[src/rtl/if_prefetch_unit_if.sv]
`default_nettype none
// +------------------------------------------------------------------+
// | if_prefetch_unit_if: redirect, imem and decode-side bundle        |
// | Rev 1.0                                                           |
// +------------------------------------------------------------------+
interface if_prefetch_unit_if #(
  parameter int XLEN = 32
);
  logic            Trap_Return;
  logic            Take_trap;
  logic            Branch_taken;
  logic [XLEN-1:0] EPC_OUT;
  logic [XLEN-1:0] MTVEC;
  logic [XLEN-1:0] target_pc;
  logic            imem_req_valid;
  logic            imem_req_ready;
  logic [XLEN-1:0] imem_req_addr;
  logic            imem_rsp_valid;
  logic [XLEN-1:0] imem_rsp_data;
  logic            instr_valid;
  logic            id_ready;
  logic [XLEN-1:0] instr;
  logic [XLEN-1:0] pc;

  modport master (
    input  Trap_Return, Take_trap, Branch_taken, EPC_OUT, MTVEC, target_pc,
    input  imem_req_ready, imem_rsp_valid, imem_rsp_data, id_ready,
    output imem_req_valid, imem_req_addr, instr_valid, instr, pc
  );

  modport slave (
    output Trap_Return, Take_trap, Branch_taken, EPC_OUT, MTVEC, target_pc,
    output imem_req_ready, imem_rsp_valid, imem_rsp_data, id_ready,
    input  imem_req_valid, imem_req_addr, instr_valid, instr, pc
  );
endinterface
`default_nettype wire

[src/rtl/if_prefetch_unit.sv]
`default_nettype none
// +------------------------------------------------------------------+
// | if_prefetch_unit: decoupled instruction fetch with prefetch FIFO  |
// | Rev 1.0                                                           |
// +------------------------------------------------------------------+
module if_prefetch_unit #(
  parameter int              XLEN         = 32,
  parameter logic [XLEN-1:0] BOOT_ADDRESS = '0,
  parameter int              FIFO_DEPTH   = 4
) (
  input  logic               clk,
  input  logic               rst,
  if_prefetch_unit_if.master bus
);

  localparam int              PW      = $clog2(FIFO_DEPTH);
  localparam int              CW      = PW + 1;
  localparam logic [CW-1:0]   ONE     = 1;
  localparam logic [CW:0]     DEPTH_W = (CW+1)'(FIFO_DEPTH);
  localparam logic [XLEN-1:0] STEP    = 4;

  logic [XLEN-1:0] fetch_pc;
  logic [XLEN-1:0] rsp_pc;
  logic [CW-1:0]   outstanding;
  logic [CW-1:0]   discard;
  logic [CW-1:0]   wr_ptr;
  logic [CW-1:0]   rd_ptr;
  logic [XLEN-1:0] pc_mem    [FIFO_DEPTH];
  logic [XLEN-1:0] instr_mem [FIFO_DEPTH];

  logic            redirect;
  logic [XLEN-1:0] target_raw;
  logic [XLEN-1:0] target;
  logic [CW-1:0]   fifo_count;
  logic [CW:0]     in_flight;
  logic            fifo_empty;
  logic            accept;
  logic            rsp;
  logic            pop;
  logic [CW-1:0]   outstanding_nxt;

  assign redirect   = bus.Trap_Return | bus.Take_trap | bus.Branch_taken;
  assign target_raw = bus.Trap_Return ? bus.EPC_OUT :
                      bus.Take_trap   ? bus.MTVEC   : bus.target_pc;
  assign target     = {target_raw[XLEN-1:2], 2'b00};

  // Requests are only issued while every in-flight word has a FIFO slot waiting
  assign fifo_count = wr_ptr - rd_ptr;
  assign in_flight  = {1'b0, fifo_count} + {1'b0, outstanding};
  assign fifo_empty = (wr_ptr == rd_ptr);

  assign bus.imem_req_valid = !rst && !redirect && (in_flight < DEPTH_W);
  assign bus.imem_req_addr  = fetch_pc;
  assign bus.instr_valid    = !fifo_empty;
  assign bus.instr          = instr_mem[rd_ptr[PW-1:0]];
  assign bus.pc             = pc_mem[rd_ptr[PW-1:0]];

  assign accept = bus.imem_req_valid && bus.imem_req_ready;
  assign rsp    = bus.imem_rsp_valid;
  assign pop    = !fifo_empty && bus.id_ready && !redirect;

  always_comb begin
    outstanding_nxt = outstanding;
    case ({accept, rsp})
      2'b10:   outstanding_nxt = outstanding + ONE;
      2'b01:   outstanding_nxt = outstanding - ONE;
      default: outstanding_nxt = outstanding;
    endcase
  end

  always_ff @(posedge clk) begin
    if (rst) begin
      fetch_pc    <= BOOT_ADDRESS;
      rsp_pc      <= BOOT_ADDRESS;
      outstanding <= '0;
      discard     <= '0;
      wr_ptr      <= '0;
      rd_ptr      <= '0;
      for (int i = 0; i < FIFO_DEPTH; i++) begin
        pc_mem[i]    <= BOOT_ADDRESS;
        instr_mem[i] <= '0;
      end
    end else begin
      outstanding <= outstanding_nxt;
      if (redirect) begin
        // Everything still in flight is stale; a response arriving now is dropped too
        fetch_pc <= target;
        rsp_pc   <= target;
        wr_ptr   <= '0;
        rd_ptr   <= '0;
        discard  <= rsp ? (outstanding - ONE) : outstanding;
      end else begin
        if (accept) begin
          fetch_pc <= fetch_pc + STEP;
        end
        if (rsp) begin
          if (discard != '0) begin
            discard <= discard - ONE;
          end else begin
            pc_mem[wr_ptr[PW-1:0]]    <= rsp_pc;
            instr_mem[wr_ptr[PW-1:0]] <= bus.imem_rsp_data;
            wr_ptr                    <= wr_ptr + ONE;
            rsp_pc                    <= rsp_pc + STEP;
          end
        end
        if (pop) begin
          rd_ptr <= rd_ptr + ONE;
        end
      end
    end
  end

endmodule
`default_nettype wire

[src/flat_wrapper.sv]
// flat-port wrapper written by rule: the top's interface ports become plain ports
module if_prefetch_unit_flat 
#(
  parameter int              XLEN         = 32,
  parameter logic [XLEN-1:0] BOOT_ADDRESS = '0,
  parameter int              FIFO_DEPTH   = 4
)
  (clk, rst, bus_Trap_Return, bus_Take_trap, bus_Branch_taken, bus_EPC_OUT, bus_MTVEC, bus_target_pc, bus_imem_req_ready, bus_imem_rsp_valid, bus_imem_rsp_data, bus_id_ready, bus_imem_req_valid, bus_imem_req_addr, bus_instr_valid, bus_instr, bus_pc);
  if_prefetch_unit_if #(.XLEN(XLEN)) bus_i ();
  input  logic clk;
  input  logic rst;
  input wire logic [$bits(bus_i.Trap_Return)-1:0] bus_Trap_Return;
  input wire logic [$bits(bus_i.Take_trap)-1:0] bus_Take_trap;
  input wire logic [$bits(bus_i.Branch_taken)-1:0] bus_Branch_taken;
  input wire logic [$bits(bus_i.EPC_OUT)-1:0] bus_EPC_OUT;
  input wire logic [$bits(bus_i.MTVEC)-1:0] bus_MTVEC;
  input wire logic [$bits(bus_i.target_pc)-1:0] bus_target_pc;
  input wire logic [$bits(bus_i.imem_req_ready)-1:0] bus_imem_req_ready;
  input wire logic [$bits(bus_i.imem_rsp_valid)-1:0] bus_imem_rsp_valid;
  input wire logic [$bits(bus_i.imem_rsp_data)-1:0] bus_imem_rsp_data;
  input wire logic [$bits(bus_i.id_ready)-1:0] bus_id_ready;
  output wire logic [$bits(bus_i.imem_req_valid)-1:0] bus_imem_req_valid;
  output wire logic [$bits(bus_i.imem_req_addr)-1:0] bus_imem_req_addr;
  output wire logic [$bits(bus_i.instr_valid)-1:0] bus_instr_valid;
  output wire logic [$bits(bus_i.instr)-1:0] bus_instr;
  output wire logic [$bits(bus_i.pc)-1:0] bus_pc;
  assign bus_i.Trap_Return = bus_Trap_Return;
  assign bus_i.Take_trap = bus_Take_trap;
  assign bus_i.Branch_taken = bus_Branch_taken;
  assign bus_i.EPC_OUT = bus_EPC_OUT;
  assign bus_i.MTVEC = bus_MTVEC;
  assign bus_i.target_pc = bus_target_pc;
  assign bus_i.imem_req_ready = bus_imem_req_ready;
  assign bus_i.imem_rsp_valid = bus_imem_rsp_valid;
  assign bus_i.imem_rsp_data = bus_imem_rsp_data;
  assign bus_i.id_ready = bus_id_ready;
  assign bus_imem_req_valid = bus_i.imem_req_valid;
  assign bus_imem_req_addr = bus_i.imem_req_addr;
  assign bus_instr_valid = bus_i.instr_valid;
  assign bus_instr = bus_i.instr;
  assign bus_pc = bus_i.pc;
  if_prefetch_unit #(.XLEN(XLEN), .BOOT_ADDRESS(BOOT_ADDRESS), .FIFO_DEPTH(FIFO_DEPTH)) u_core (.clk(clk), .rst(rst), .bus(bus_i));
endmodule
[config.mk]
export PLATFORM = asap7
export DESIGN_NAME = if_prefetch_unit_flat
export DESIGN_NICKNAME = d
export VERILOG_FILES = /design/src/rtl/if_prefetch_unit_if.sv /design/src/rtl/if_prefetch_unit.sv /design/src/flat_wrapper.sv
export SDC_FILE = /design/constraint.sdc
export NUM_CORES = 1
export LEC_CHECK = 0
export BUFFER_PORTS_ARGS = -buffer_cell BUFx3_ASAP7_75t_R
export CORE_MARGIN = 0.5
export CORE_UTILIZATION = 45
export CORNER = TC
export DETAILED_ROUTE_END_ITERATION = 16
export PLACE_DENSITY = 0.78
export SLEW_MARGIN = 15
export SYNTH_ARGS = -nofsm -noshare
export SYNTH_HDL_FRONTEND = slang
export SYNTH_SLANG_ARGS = --single-unit
[constraint.sdc]
# times in ps, capacitances in fF
create_clock -name clk -period 660 [get_ports clk]
set_clock_uncertainty 20 [all_clocks]
set_input_delay 66 -clock clk [delete_from_list [all_inputs] [get_ports clk]]
set_output_delay 66 -clock clk [all_outputs]
set_load 5 [all_outputs]
## Word-level counts from Yosys, hierarchy flattened

Memories as Yosys holds them, arrays and structs flattened. A register that Yosys moved wholly into a read port is not among the register bits.
Cells that the tools add are included.
Widths: inputs -> output; s select.

| storage, ports and cells | value |
|---|---|
| bits in registers | 76 |
| bits in latches | 0 |
| RAM bits | 256 |
| ROM bits | 0 |
| input port bits | 136 |
| logic and storage cells | 75 |
| memories | 2 |

Memory list:

| memory | depth | bits a word | rd ports | clocked after memory_dff | wr ports | RTL line | text |
|---|---|---|---|---|---|---|---|
| u_core.instr_mem | 4 | 32 | 1 | 1 | 4 | if_prefetch_unit.sv:29 | `logic [XLEN-1:0] instr_mem [FIFO_DEPTH];` |
| u_core.pc_mem | 4 | 32 | 1 | 1 | 4 | if_prefetch_unit.sv:28 | `logic [XLEN-1:0] pc_mem [FIFO_DEPTH];` |

| cells by class | value |
|---|---|
| add/subtract/negate cells | 9 |
| $mul | 0 |
| div/mod/pow operators | 0 |
| $lt $le $gt $ge | 1 |
| eq/ne operators | 4 |
| shifts and indexed selects | 0 |
| muxes and demuxes | 29 |
| bitwise gates (word level) | 3 |
| reductions and logical operators | 19 |

Operator list:

| operator | count |
|---|---|
| $mux 32 | 9 |
| $add 32x3->32 const B | 2 |
| $reduce_or 32->1 | 2 |
| $mux 2 | 6 |
| $mux 3 | 4 |
| $add 3x1->3 const B | 3 |
| $mux 1 | 9 |
| $reduce_bool 2->1 | 4 |
| $pmux 3 s2 | 1 |
| $reduce_and 2->1 | 3 |
| $sub 3x1->3 const B | 2 |
| $logic_and 1x1->1 | 5 |
| $add 3x3->4 | 1 |
| $lt 4x3->1 const B | 1 |
| $eq 3x3->1 | 1 |
| $logic_not 1->1 | 3 |
| $reduce_bool 3->1 | 1 |
| $sub 3x3->3 | 1 |
| $eq 2x1->1 const B | 1 |
| $eq 2x2->1 const B | 1 |
| $ne 2x1->1 const B | 1 |
| $or 1x1->1 | 2 |
| $reduce_or 2->1 | 1 |
| $not 1->1 | 1 |

## Logic depth before layout (Yosys ltp)

Gate-level depths: netlist of run 1.

| depth | value |
|---|---|
| depth after elaboration | 8 |
| depth in mapped cells | 10 |
| mapped depth without buffers | 8 |

## Worst setup path before layout of run 1

OpenSTA, ideal clock, no wires.

| timing | value |
|---|---|
| path type | reg-to-reg |
| start point | register u_core.wr_ptr[0] |
| end point | register u_core.fetch_pc[24], in the netlist u_core.bus.imem_req_addr[24] |
| setup time | 8.7 ps |
| arrival time | 419.9 ps |
| slack | 211.5 ps |
| cell stages (with the launch flop) | 11 |
| path buffers | 4 |
| cells stage by stage | DFFHQNx1 -> BUFx2 -> BUFx2 -> AND2x2 -> FAx1 -> OA211x2 -> OR3x1 -> BUFx2 -> BUFx2 -> OAI21x1 -> AOI211x1 |

| between the ends | value |
|---|---|
| longest elaborated chain between the ends | 6 |

Ends and longest elaborated chain:

| what | RTL line | text |
|---|---|---|
| start, declared | if_prefetch_unit.sv:26 | `logic [CW-1:0] wr_ptr;` |
| start signal, assigned | if_prefetch_unit.sv:102 | `wr_ptr <= wr_ptr + ONE;` |
| $sub 3x3->3 | if_prefetch_unit.sv:48 | `assign fifo_count = wr_ptr - rd_ptr;` |
| $add 3x3->4 | if_prefetch_unit.sv:49 | `assign in_flight = {1'b0, fifo_count} + {1'b0, outstanding};` |
| $lt 4x3->1 | if_prefetch_unit.sv:52 | `assign bus.imem_req_valid = !rst && !redirect && (in_flight < DEPTH_W);` |
| $logic_and 1x1->1 | if_prefetch_unit.sv:52 |  |
| $logic_and 1x1->1 | if_prefetch_unit.sv:58 | `assign accept = bus.imem_req_valid && bus.imem_req_ready;` |
| $reduce_bool 2->1 (no line) | n/a |  |
| end signal, assigned | if_prefetch_unit.sv:87 | `fetch_pc <= target;` |
| end signal, assigned | if_prefetch_unit.sv:94 | `fetch_pc <= fetch_pc + STEP;` |
| end, declared | if_prefetch_unit.sv:22 | `logic [XLEN-1:0] fetch_pc;` |

Every way passes these cells.
A chain may end at the register's enable or synchronous reset.

==> impl_metrics.ini, run 1 <==
[cells_and_area]
layout_common_cells = DFFHQNx1 (320), BUFx3 (240), AO21x1 (223)
multiInputGateArea_sq_um = 127
nets = 2218
n_antenna_cell = 0
area_growth_pct = 10.9
fillers = 2498
regArea_sq_um = 93.9
final_common_cell = DFFHQNx1
drive_gt1_share_pct = 29.7

[placement]
place.port_buffers = 223
place_congestion = 0.549
dp_hpwl_microns = 3560

[clock_network]
clock-root-buffer = BUFx8
clockBufferDepth = 3
clkSinkCount = 322
cts.repair.resized = 0
cts-buffers-inserted = 19
cts_tree = done
clk_pin_slew_ps = 18
h-tree-depth = 1
clk_latency_ps = 88

[critical_path]
critPathMaxStageDelay_ps = 74
arrival_ps = 468
critPathLaunchType = flop
worstReg2RegStart = u_core.rd_ptr[0]
r2r_setup_slack_ps = 147
cp_cell_sequence = BUFx10, BUFx24, BUFx24, OA211x2, AO21x1, BUFx3
worstPathRequired_ps = 574
crit_top_cell = BUFx24
cp_slowest_cell = DFFHQNx3
end_kind = primary output
worstPathMaxFanout = 83
critical_path_class = reg -> out
r2r_end = u_core.bus.imem_req_addr[19]
r2r_cells = 9

[min_path]
hp-class = in -> reg
holdPathStages = 3
hold_start = bus_imem_rsp_data[16]
hold-path-endpoint = u_core.instr_mem[2][16]

[synthesis]
synthCells = 1931
synth_comb_area_leader = compound AO/OA/AOI/OAI gates
synth_compound_area_share_pct = 35.9
syn_avg_cell_area_sq_um = 0.127
synth-simple-area-share_pct = 15.1
yosys_warnings = 1
ys_types = 33
yosys.area.top_type = DFFHQNx1
netlist_area_sq_um = 245
async_reset_ff_share_pct = 0
synth.yosys.seq_area_share_pct = 38.3
ys_ff_latch = 322
synthXorXnorAreaFrac_pct = 0.916
ys.flop_type = DFFHQNx1
netlist.area_leader.share_pct = 38.3
synthTopCellsByArea = DFFHQNx1 (38%), OAI21x1 (8.5%), AO21x1 (8.0%), BUFx2 (5.7%), OA21x2 (5.2%)
synthAdderAreaFrac_pct = 0.0833

[route]
routed_wl_microns = 5620
wl_per_cell_microns = 2.48
drt-initial-drc-count = 505
vias = 18600
drcViolationCount = 0
firstDrtPassIters = 4
vias_per_cell = 8.22
ant_nets = 0

[timing]
report.final.slew_viol_count = 0
rsz0062_at_grt = false
final.period_utilization_pct = 83.9
setup_tns_ps = 0
clock.fmax_ghz = 1.81
tightestPinTransition_ps = 262
max_slew_margin_pct = 18.0
final_hold_viol_count = 0
min_period_ps = 554
setup_viol = 0

[global_routing]
grt-ovfl-total = 0
grt_max_degree = 161
grt_usage_pct = 11.2
grt_pass1_vias = 17300
grt_pass1_wl_microns = 8720

[power_and_ir_drop]
ir_drop_mv = 2.50
pwr_density_cell_nw_per_um2 = 4470
p_leak_nw = 266
power_mw = 1.22

[run_status]
status = finished, final reports clean

[die]
dieHeight_microns = 24.3
io_pins = 234
fp.dieArea_sq_um = 592
initial_core_util_pct = 45.3
fp.dieW_microns = 24.3
rows = 86
core_sq_um = 540

[job]
maxCapViolCount = 0
per-layer routing:
layer | global-route usage [%] | wire length [microns] | vias up
M4 | 2.93 | 706 | 90
M2 | 25.8 | 2010 | 10200
M1 | - | - | 7048
M6 | 0 | 0 | 0
M3 | 24.1 | 2820 | 1303
M5 | 1.34 | 83 | 0
M7 | 0 | 0 | -
Yosys cell counts, types with 2 or more instances:
master    number
BUFx3          4
NOR3x1         3
DFFHQNx1     322
OAI22x1       53
BUFx2        191
AND4x1         2
BUFx4f         2
OR5x1         12
BUFx6f         3
AO32x1        33
AOI211x1      15
OA21x2       124
AOI221x1      21
NOR2x1        75
OAI21x1      178
AO22x1         2
OR3x1        118
OR4x1         16
AND2x2        16
AND3x1        56
NAND2x1       97
XNOR2x2        9
AO21x1       223
AOI21x1       14
OA211x2       88
OR2x2         17
AO221x1       28
INVx1        200
XOR2x2         5
worst max path at each step:
stage                                               to  slack [ps]  depth (start not counted)
after global placement    u_core.bus.imem_req_addr[19]         163                          9
after detailed placement  u_core.bus.imem_req_addr[19]         160                          9
after global routing                     bus_instr[15]         114                          6
after floorplan           u_core.bus.imem_req_addr[24]         211                         10
final                                    bus_instr[15]         106                          6
after CTS                 u_core.bus.imem_req_addr[19]         160                          9
power breakdown:
part	total, mW	internal, mW	switching [mW]
Clock	0.440	0.235	0.205
Sequential	0.621	0.598	0.0233
Combinational	0.154	0.0707	0.0833
state kept, by name, summed over array words and instances (netlist names), named ones only:
signal / cells
u_core.pc_mem: 120
u_core.discard: 3
u_core.wr_ptr: 3
u_core.outstanding: 3
u_core.rd_ptr: 3
u_core.instr_mem: 128
u_core.bus.imem_req_addr: 30
u_core.rsp_pc: 30
stage by stage:
stage                     cell area (sq um)  utilization (%)  hold slack, ps  setup WS [ps]  instances
final                                   272             50.3            4.35            106       2264
after global routing                    272             50.3           0.234            114       2264
after CTS                               271             50.1           0.267            160       2261
after detailed placement                257             47.6            31.7            160       2152
after global placement                  257             47.6            31.2            163       2152
after floorplan                         245                -            30.2            211       1934
critical path: cells and delay by family (launching register included):
family	cells	cell delay, ps
compound gates	2	96
buf+inv	4	134
flops	1	74
cells by family after synthesis:
logic type	after synthesis
xor gates and xnor gates	14
other	1
and+or+nand+nor	413
DFF	322
adders and majority gates	1
AOI/OAI and AO/OA	780
buffers and inverters	400
cell type report:
cell class | count | share of cell area (%)
Tie cell | 4 | 0.0644
Clock buffer | 28 | 2.70
Timing Repair Buffer | 326 | 10.5
Tap cell | 172 | 1.85
Sequential cell | 322 | 34.6
Clock inverter | 4 | 0.215
Inverter | 200 | 3.23
Multi-Input combinational cell | 1208 | 46.9
repair_timing:
action | 4_1_cts | 5_1_grt
endpoints found under the hold margin | 144 | 2
setup buffers | 0 | 0
setup endpoints to repair | 0 | 0
hold buffers | 77 | 1
No activity file was read; power rests on OpenSTA's default activity.
==> inputs of run 2 (changes only) <==
--- a/config.mk
+++ b/config.mk
@@ -10,7 +10,7 @@
 export CORE_UTILIZATION = 45
 export CORNER = TC
 export DETAILED_ROUTE_END_ITERATION = 16
-export PLACE_DENSITY = 0.78
+export PLACE_DENSITY = 0.8
 export SLEW_MARGIN = 15
 export SYNTH_ARGS = -nofsm -noshare
 export SYNTH_HDL_FRONTEND = slang
==> constraint.sdc (replaced) <==
# times in ps, capacitances in fF
create_clock -name clk -period 450 [get_ports clk]
set_clock_uncertainty 20 [all_clocks]
set_input_delay 45 -clock clk [delete_from_list [all_inputs] [get_ports clk]]
set_output_delay 45 -clock clk [all_outputs]
set_load 5 [all_outputs]
==> run 2 against run 1 <==
Net effect: clock power increased by 50%; first-iteration DRC count decreased by 12%; sequential share of layout area decreased by 1.4 points; largest cell class unchanged.
==> impl_metrics.ini, run 2 (same netlist as run 1, synthesis figures left out) <==
[run_status]
status = finished, final reports clean

[power_and_ir_drop]
power_mw = 1.82
clkPwrFrac_pct = 36.2
seqPwrFrac_pct = 49.7
swShare_pct = 25.7
pwr-share-comb_pct = 14.0
pwr_density_cell_nw_per_um2 = 6430
p_leak_nw = 281
internal_power_mw = 1.35
ir_drop_mv = 2.85
netSwitchingPower_mw = 0.468

[timing]
setup_ws_ps = 2.37
report.final.slew_viol_count = 0
final.period_utilization_pct = 99.5
rsz0062_at_grt = true
setup_viol = 0
max_slew_margin_pct = 33.8
min_period_ps = 448
tightestPinTransition_ps = 212
clock.fmax_ghz = 2.23
setup_tns_ps = 0
final_hold_viol_count = 0

[critical_path]
end_kind = flop
cp_num_buf_inv = 3
crit_family = simple AND/OR/NAND/NOR gates
critical_path_class = reg -> reg
cp_slowest_cell = FAx1
critPathLaunchType = flop
arrival_ps = 505
r2r_end = u_core.bus.imem_req_addr[19]
crit_top_cell = OA21x2
r2r_cells = 10
worstReg2RegStart = u_core.rd_ptr[0]
r2r_setup_slack_ps = 2
cp_cell_sequence = INVx1, AND2x2, FAx1, BUFx3, AO211x2, OR3x1, BUFx6f, NAND2x1, OA21x2, OA21x2
worstPathMaxFanout = 12
worstPathRequired_ps = 507
critPathMaxStageDelay_ps = 65

[die]
core_sq_um = 540
dieHeight_microns = 24.3
fp.dieArea_sq_um = 592
rows = 86
io_pins = 234
fp.dieW_microns = 24.3
initial_core_util_pct = 45.3

[min_path]
holdPathStages = 5
hold_start = bus_target_pc[28]
hp-class = in -> reg
hold-path-endpoint = u_core.bus.imem_req_addr[28]

[global_routing]
grt_usage_pct = 11.4
grt-ovfl-total = 0
grt_pass1_vias = 17600
grt_max_degree = 92
grt_pass1_wl_microns = 8820

[route]
drt-initial-drc-count = 443
ant_nets = 0
wl_m3_microns = 2830
vias = 19300
m2_length_microns = 2010
drcViolationCount = 0
wl_per_cell_microns = 2.36
firstDrtPassIters = 4
dr_wl_m4_microns = 757
vias_per_cell = 7.99
routed_wl_microns = 5720

[placement]
dpl_worst_slack_ps = 14.7
placed_cells = 2176
dp_hpwl_microns = 3600
place_congestion = 0.542
place.port_buffers = 223
place_area_sq_um = 260

[clock_network]
clk_pin_slew_ps = 19
clockBufferDepth = 3
clk_latency_ps = 91
cts-buffers-inserted = 19
cts_tree = done
clock-root-buffer = BUFx8
h-tree-depth = 1
clkSinkCount = 322

[cells_and_area]
drive_gt1_share_pct = 34.6
fin_area_sq_um = 283
area_growth_pct = 15.6
final_common_cell = DFFHQNx1
n_antenna_cell = 0
fin_cells = 2418
top_regs = u_core.instr_mem (128), u_core.pc_mem (120)
nets = 2370
largest_reg_flops = 128
top_register = u_core.instr_mem
layout_common_cells = DFFHQNx1 (320), BUFx3 (255), AO21x1 (223)

[job]
maxCapViolCount = 0
==> run 2: metrics by stage <==
stage	utilization, %	hold WS [ps]
after floorplan	-	30.2
after global placement	48.1	31.2
after detailed placement	48.1	31.7
after CTS	52.3	0.177
after global routing	52.4	0.469
final	52.4	2.19
==> run 2: layer usage <==
layer	up-vias	GRT usage [%]	part of all wire, %
M4	120	3.27	13
M5	0	1.81	2.1
M3	1383	23.8	49
M6	0	0	0
M7	-	0	0
M2	10500	26.2	35
M1	7354	-	-
==> run 2: cell type report <==
cell class	count	area (sq um)
well taps	172	5.02
flip-flops and latches	322	93.9
tie cells	4	0.175
repair buffers	478	39.9
clock inverters	2	0.292
inverters	200	8.78
fillers	2444	257
clock buffers	32	7.68
multi-input cells	1208	127
==> run 2: tightest hold or removal path: stages <==
cell and delay, ps:
BUFx3 14, AO221x1 24, OAI21x1 10, OAI21x1 7, OA211x2 30
==> run 2: worst max path at each step <==
stage	depth (start not counted)	start	slack (ps)	end
2_1_floorplan	10	u_core.wr_ptr[0]	1	u_core.bus.imem_req_addr[24]
3_3_place_gp	10	u_core.rd_ptr[0]	20	u_core.bus.imem_req_addr[19]
3_5_place_dp	10	u_core.rd_ptr[0]	15	u_core.bus.imem_req_addr[19]
4_1_cts	7	u_core.rd_ptr[0]	0.3	bus_imem_req_valid
5_1_grt	7	u_core.rd_ptr[0]	-3	bus_imem_req_valid
6_report	10	u_core.rd_ptr[0]	2	u_core.bus.imem_req_addr[19]
==> run 2: timing repair <==
action / CTS / global route
hold buffers: 205 / 1
setup buffers: 0 / 2
hold endpoints to repair: 184 / 1
resized for setup: 0 / 1
endpoints found under the setup margin: 0 / 5
==> run 2: power by group through the flow <==
stage	sequential, mW	clock [mW]	combinational [mW]
2_1_floorplan	0.920	0	0.174
3_3_place_gp	0.933	0	0.220
3_5_place_dp	0.934	0	0.223
4_1_cts	0.906	0.662	0.253
5_1_grt	0.905	0.683	0.265
6_report	0.905	0.660	0.255
==> inputs of run 3 (changes only) <==
--- a/config.mk
+++ b/config.mk
@@ -7,10 +7,9 @@
 export LEC_CHECK = 0
 export BUFFER_PORTS_ARGS = -buffer_cell BUFx3_ASAP7_75t_R
 export CORE_MARGIN = 0.5
-export CORE_UTILIZATION = 45
+export CORE_UTILIZATION = 40
 export CORNER = TC
 export DETAILED_ROUTE_END_ITERATION = 16
-export PLACE_DENSITY = 0.8
 export SLEW_MARGIN = 15
 export SYNTH_ARGS = -nofsm -noshare
 export SYNTH_HDL_FRONTEND = slang
==> run 3 against run 2 <==
Net effect: the flow now finishes with violations (setup timing); die area up 12%; count of clock-buffer cells in the layout decreased by 1; non-clock buffer count grew 2; critical path type is now reg -> out; largest cell class unchanged.
==> impl_metrics.ini, run 3 (same netlist as run 1, synthesis figures left out) <==
[run_status]
status = finished, violations left
violations = setup timing

[clock_network]
clk_pin_slew_ps = 18
cts-buffers-inserted = 19
clk_latency_ps = 91
cts_tree = done
clkSinkCount = 322
clock-root-buffer = BUFx8
clockBufferDepth = 3
h-tree-depth = 1

[die]
initial_core_util_pct = 40.4
fp.dieW_microns = 25.7
fp.dieArea_sq_um = 663
io_pins = 234
rows = 91
dieHeight_microns = 25.7
core_sq_um = 606

[timing]
report.final.slew_viol_count = 0
setup_tns_ps = -19.6
final.period_utilization_pct = 102
clock.fmax_ghz = 2.18
final_hold_viol_count = 0
setup_viol = 9
rsz0062_at_grt = true
min_period_ps = 459
tightestPinTransition_ps = 231
setup_ws_ps = -9.18
max_slew_margin_pct = 28.0
whs_ps = 2.35

[power_and_ir_drop]
ir_drop_mv = 3.23
pwr-share-comb_pct = 14.2
power_mw = 1.81
p_leak_nw = 282
seqPwrFrac_pct = 50.0
internal_power_mw = 1.34
swShare_pct = 26.0
clkPwrFrac_pct = 35.8
netSwitchingPower_mw = 0.470
pwr_density_cell_nw_per_um2 = 6370

[critical_path]
arrival_ps = 394
end_kind = primary output
worstPathMaxFanout = 124
critPathLaunchType = flop
worstPathRequired_ps = 385
critical_path_class = reg -> out

[global_routing]
grt_pass1_vias = 17600
grt-ovfl-total = 0
grt_usage_pct = 10.6
grt_pass1_wl_microns = 9230
grt_max_degree = 125

[cells_and_area]
top_regs = u_core.instr_mem (128), u_core.pc_mem (120)
n_antenna_cell = 0
area_growth_pct = 15.8
fin_area_sq_um = 284
top_register = u_core.instr_mem
largest_reg_flops = 128
fin_cells = 2430
drive_gt1_share_pct = 34.7
nets = 2372
utilization_pct = 46.8
final_common_cell = DFFHQNx1
layout_common_cells = DFFHQNx1 (320), BUFx3 (263), AO21x1 (223)

[placement]
dpl_worst_slack_ps = 7.37
place_area_sq_um = 261
place_congestion = 0.553
dp_hpwl_microns = 3730
placed_cells = 2188
place.port_buffers = 223

[route]
ant_nets = 0
wl_per_cell_microns = 2.47
drcViolationCount = 0
vias = 19100
vias_per_cell = 7.88
firstDrtPassIters = 6
routed_wl_microns = 6010
drt-initial-drc-count = 403

[job]
maxCapViolCount = 0

[min_path]
hp-class = in -> reg
==> run 3: cell count changes in the layout (fill, tap and decap cells not counted), sizes merged <==
cell  change
INV       +1
BUF       +1
==> run 3: final timing paths <==
| check | start | end | slack, ps | cells past startpoint |
|---|---|---|---|---|
| setup / recovery | flop | bus_instr[10] | -9 | 4 |
| hold / removal | bus_target_pc[12] | u_core.bus.imem_req_addr[12] | 2 | 5 |
| setup reg to reg | u_core.rd_ptr[0] | u_core.bus.imem_req_addr[19] | 13 | 10 |
| hold reg to reg | u_core.pc_mem[3][22] | u_core.pc_mem[3][22] | 31 | 1 |
==> run 3: worst max-delay path: stages, from the launching register on <==
cell and delay, ps:
DFFHQNx3 79, BUFx24 41, OA211x2 72, AO21x1 24, BUFx3 25
==> run 3: power by group through the flow <==
stage	logic (mW)	clock network, mW	registers [mW]
after floorplan	0.174	0	0.920
after global placement	0.227	0	0.932
after detailed placement	0.228	0	0.932
after CTS	0.257	0.652	0.905
after global routing	0.268	0.676	0.903
final	0.257	0.646	0.904
==> run 3: layout make-up <==
cell class	instances	area [sq um]
multi-input cells	1208	127
clock inverters	3	0.365
repair buffers	480	40.4
clock buffers	31	7.33
tie cells	4	0.175
flip-flops and latches	322	93.9
well taps	182	5.31
inverters	200	8.78
fillers	3089	323
==> run 3: per-layer routing <==
layer / vias to the layer above / wire length [microns] / part of all wire, % / GRT usage, %
M7: - / 0 / 0 / 0
M6: 0 / 0 / 0 / 0
M5: 0 / 99 / 1.6 / 1.42
M4: 101 / 577 / 9.6 / 2.61
M3: 1088 / 2930 / 49 / 21.8
M2: 10600 / 2400 / 40 / 25.7
M1: 7358 / - / - / -
==> run 3: what timing repair did <==
action / 4_1_cts / 5_1_grt
hold endpoints to repair: 195 / 0
setup endpoints to repair: 0 / 50
setup buffers: 0 / 6
hold buffers: 202 / 0
resized for setup: 0 / 4
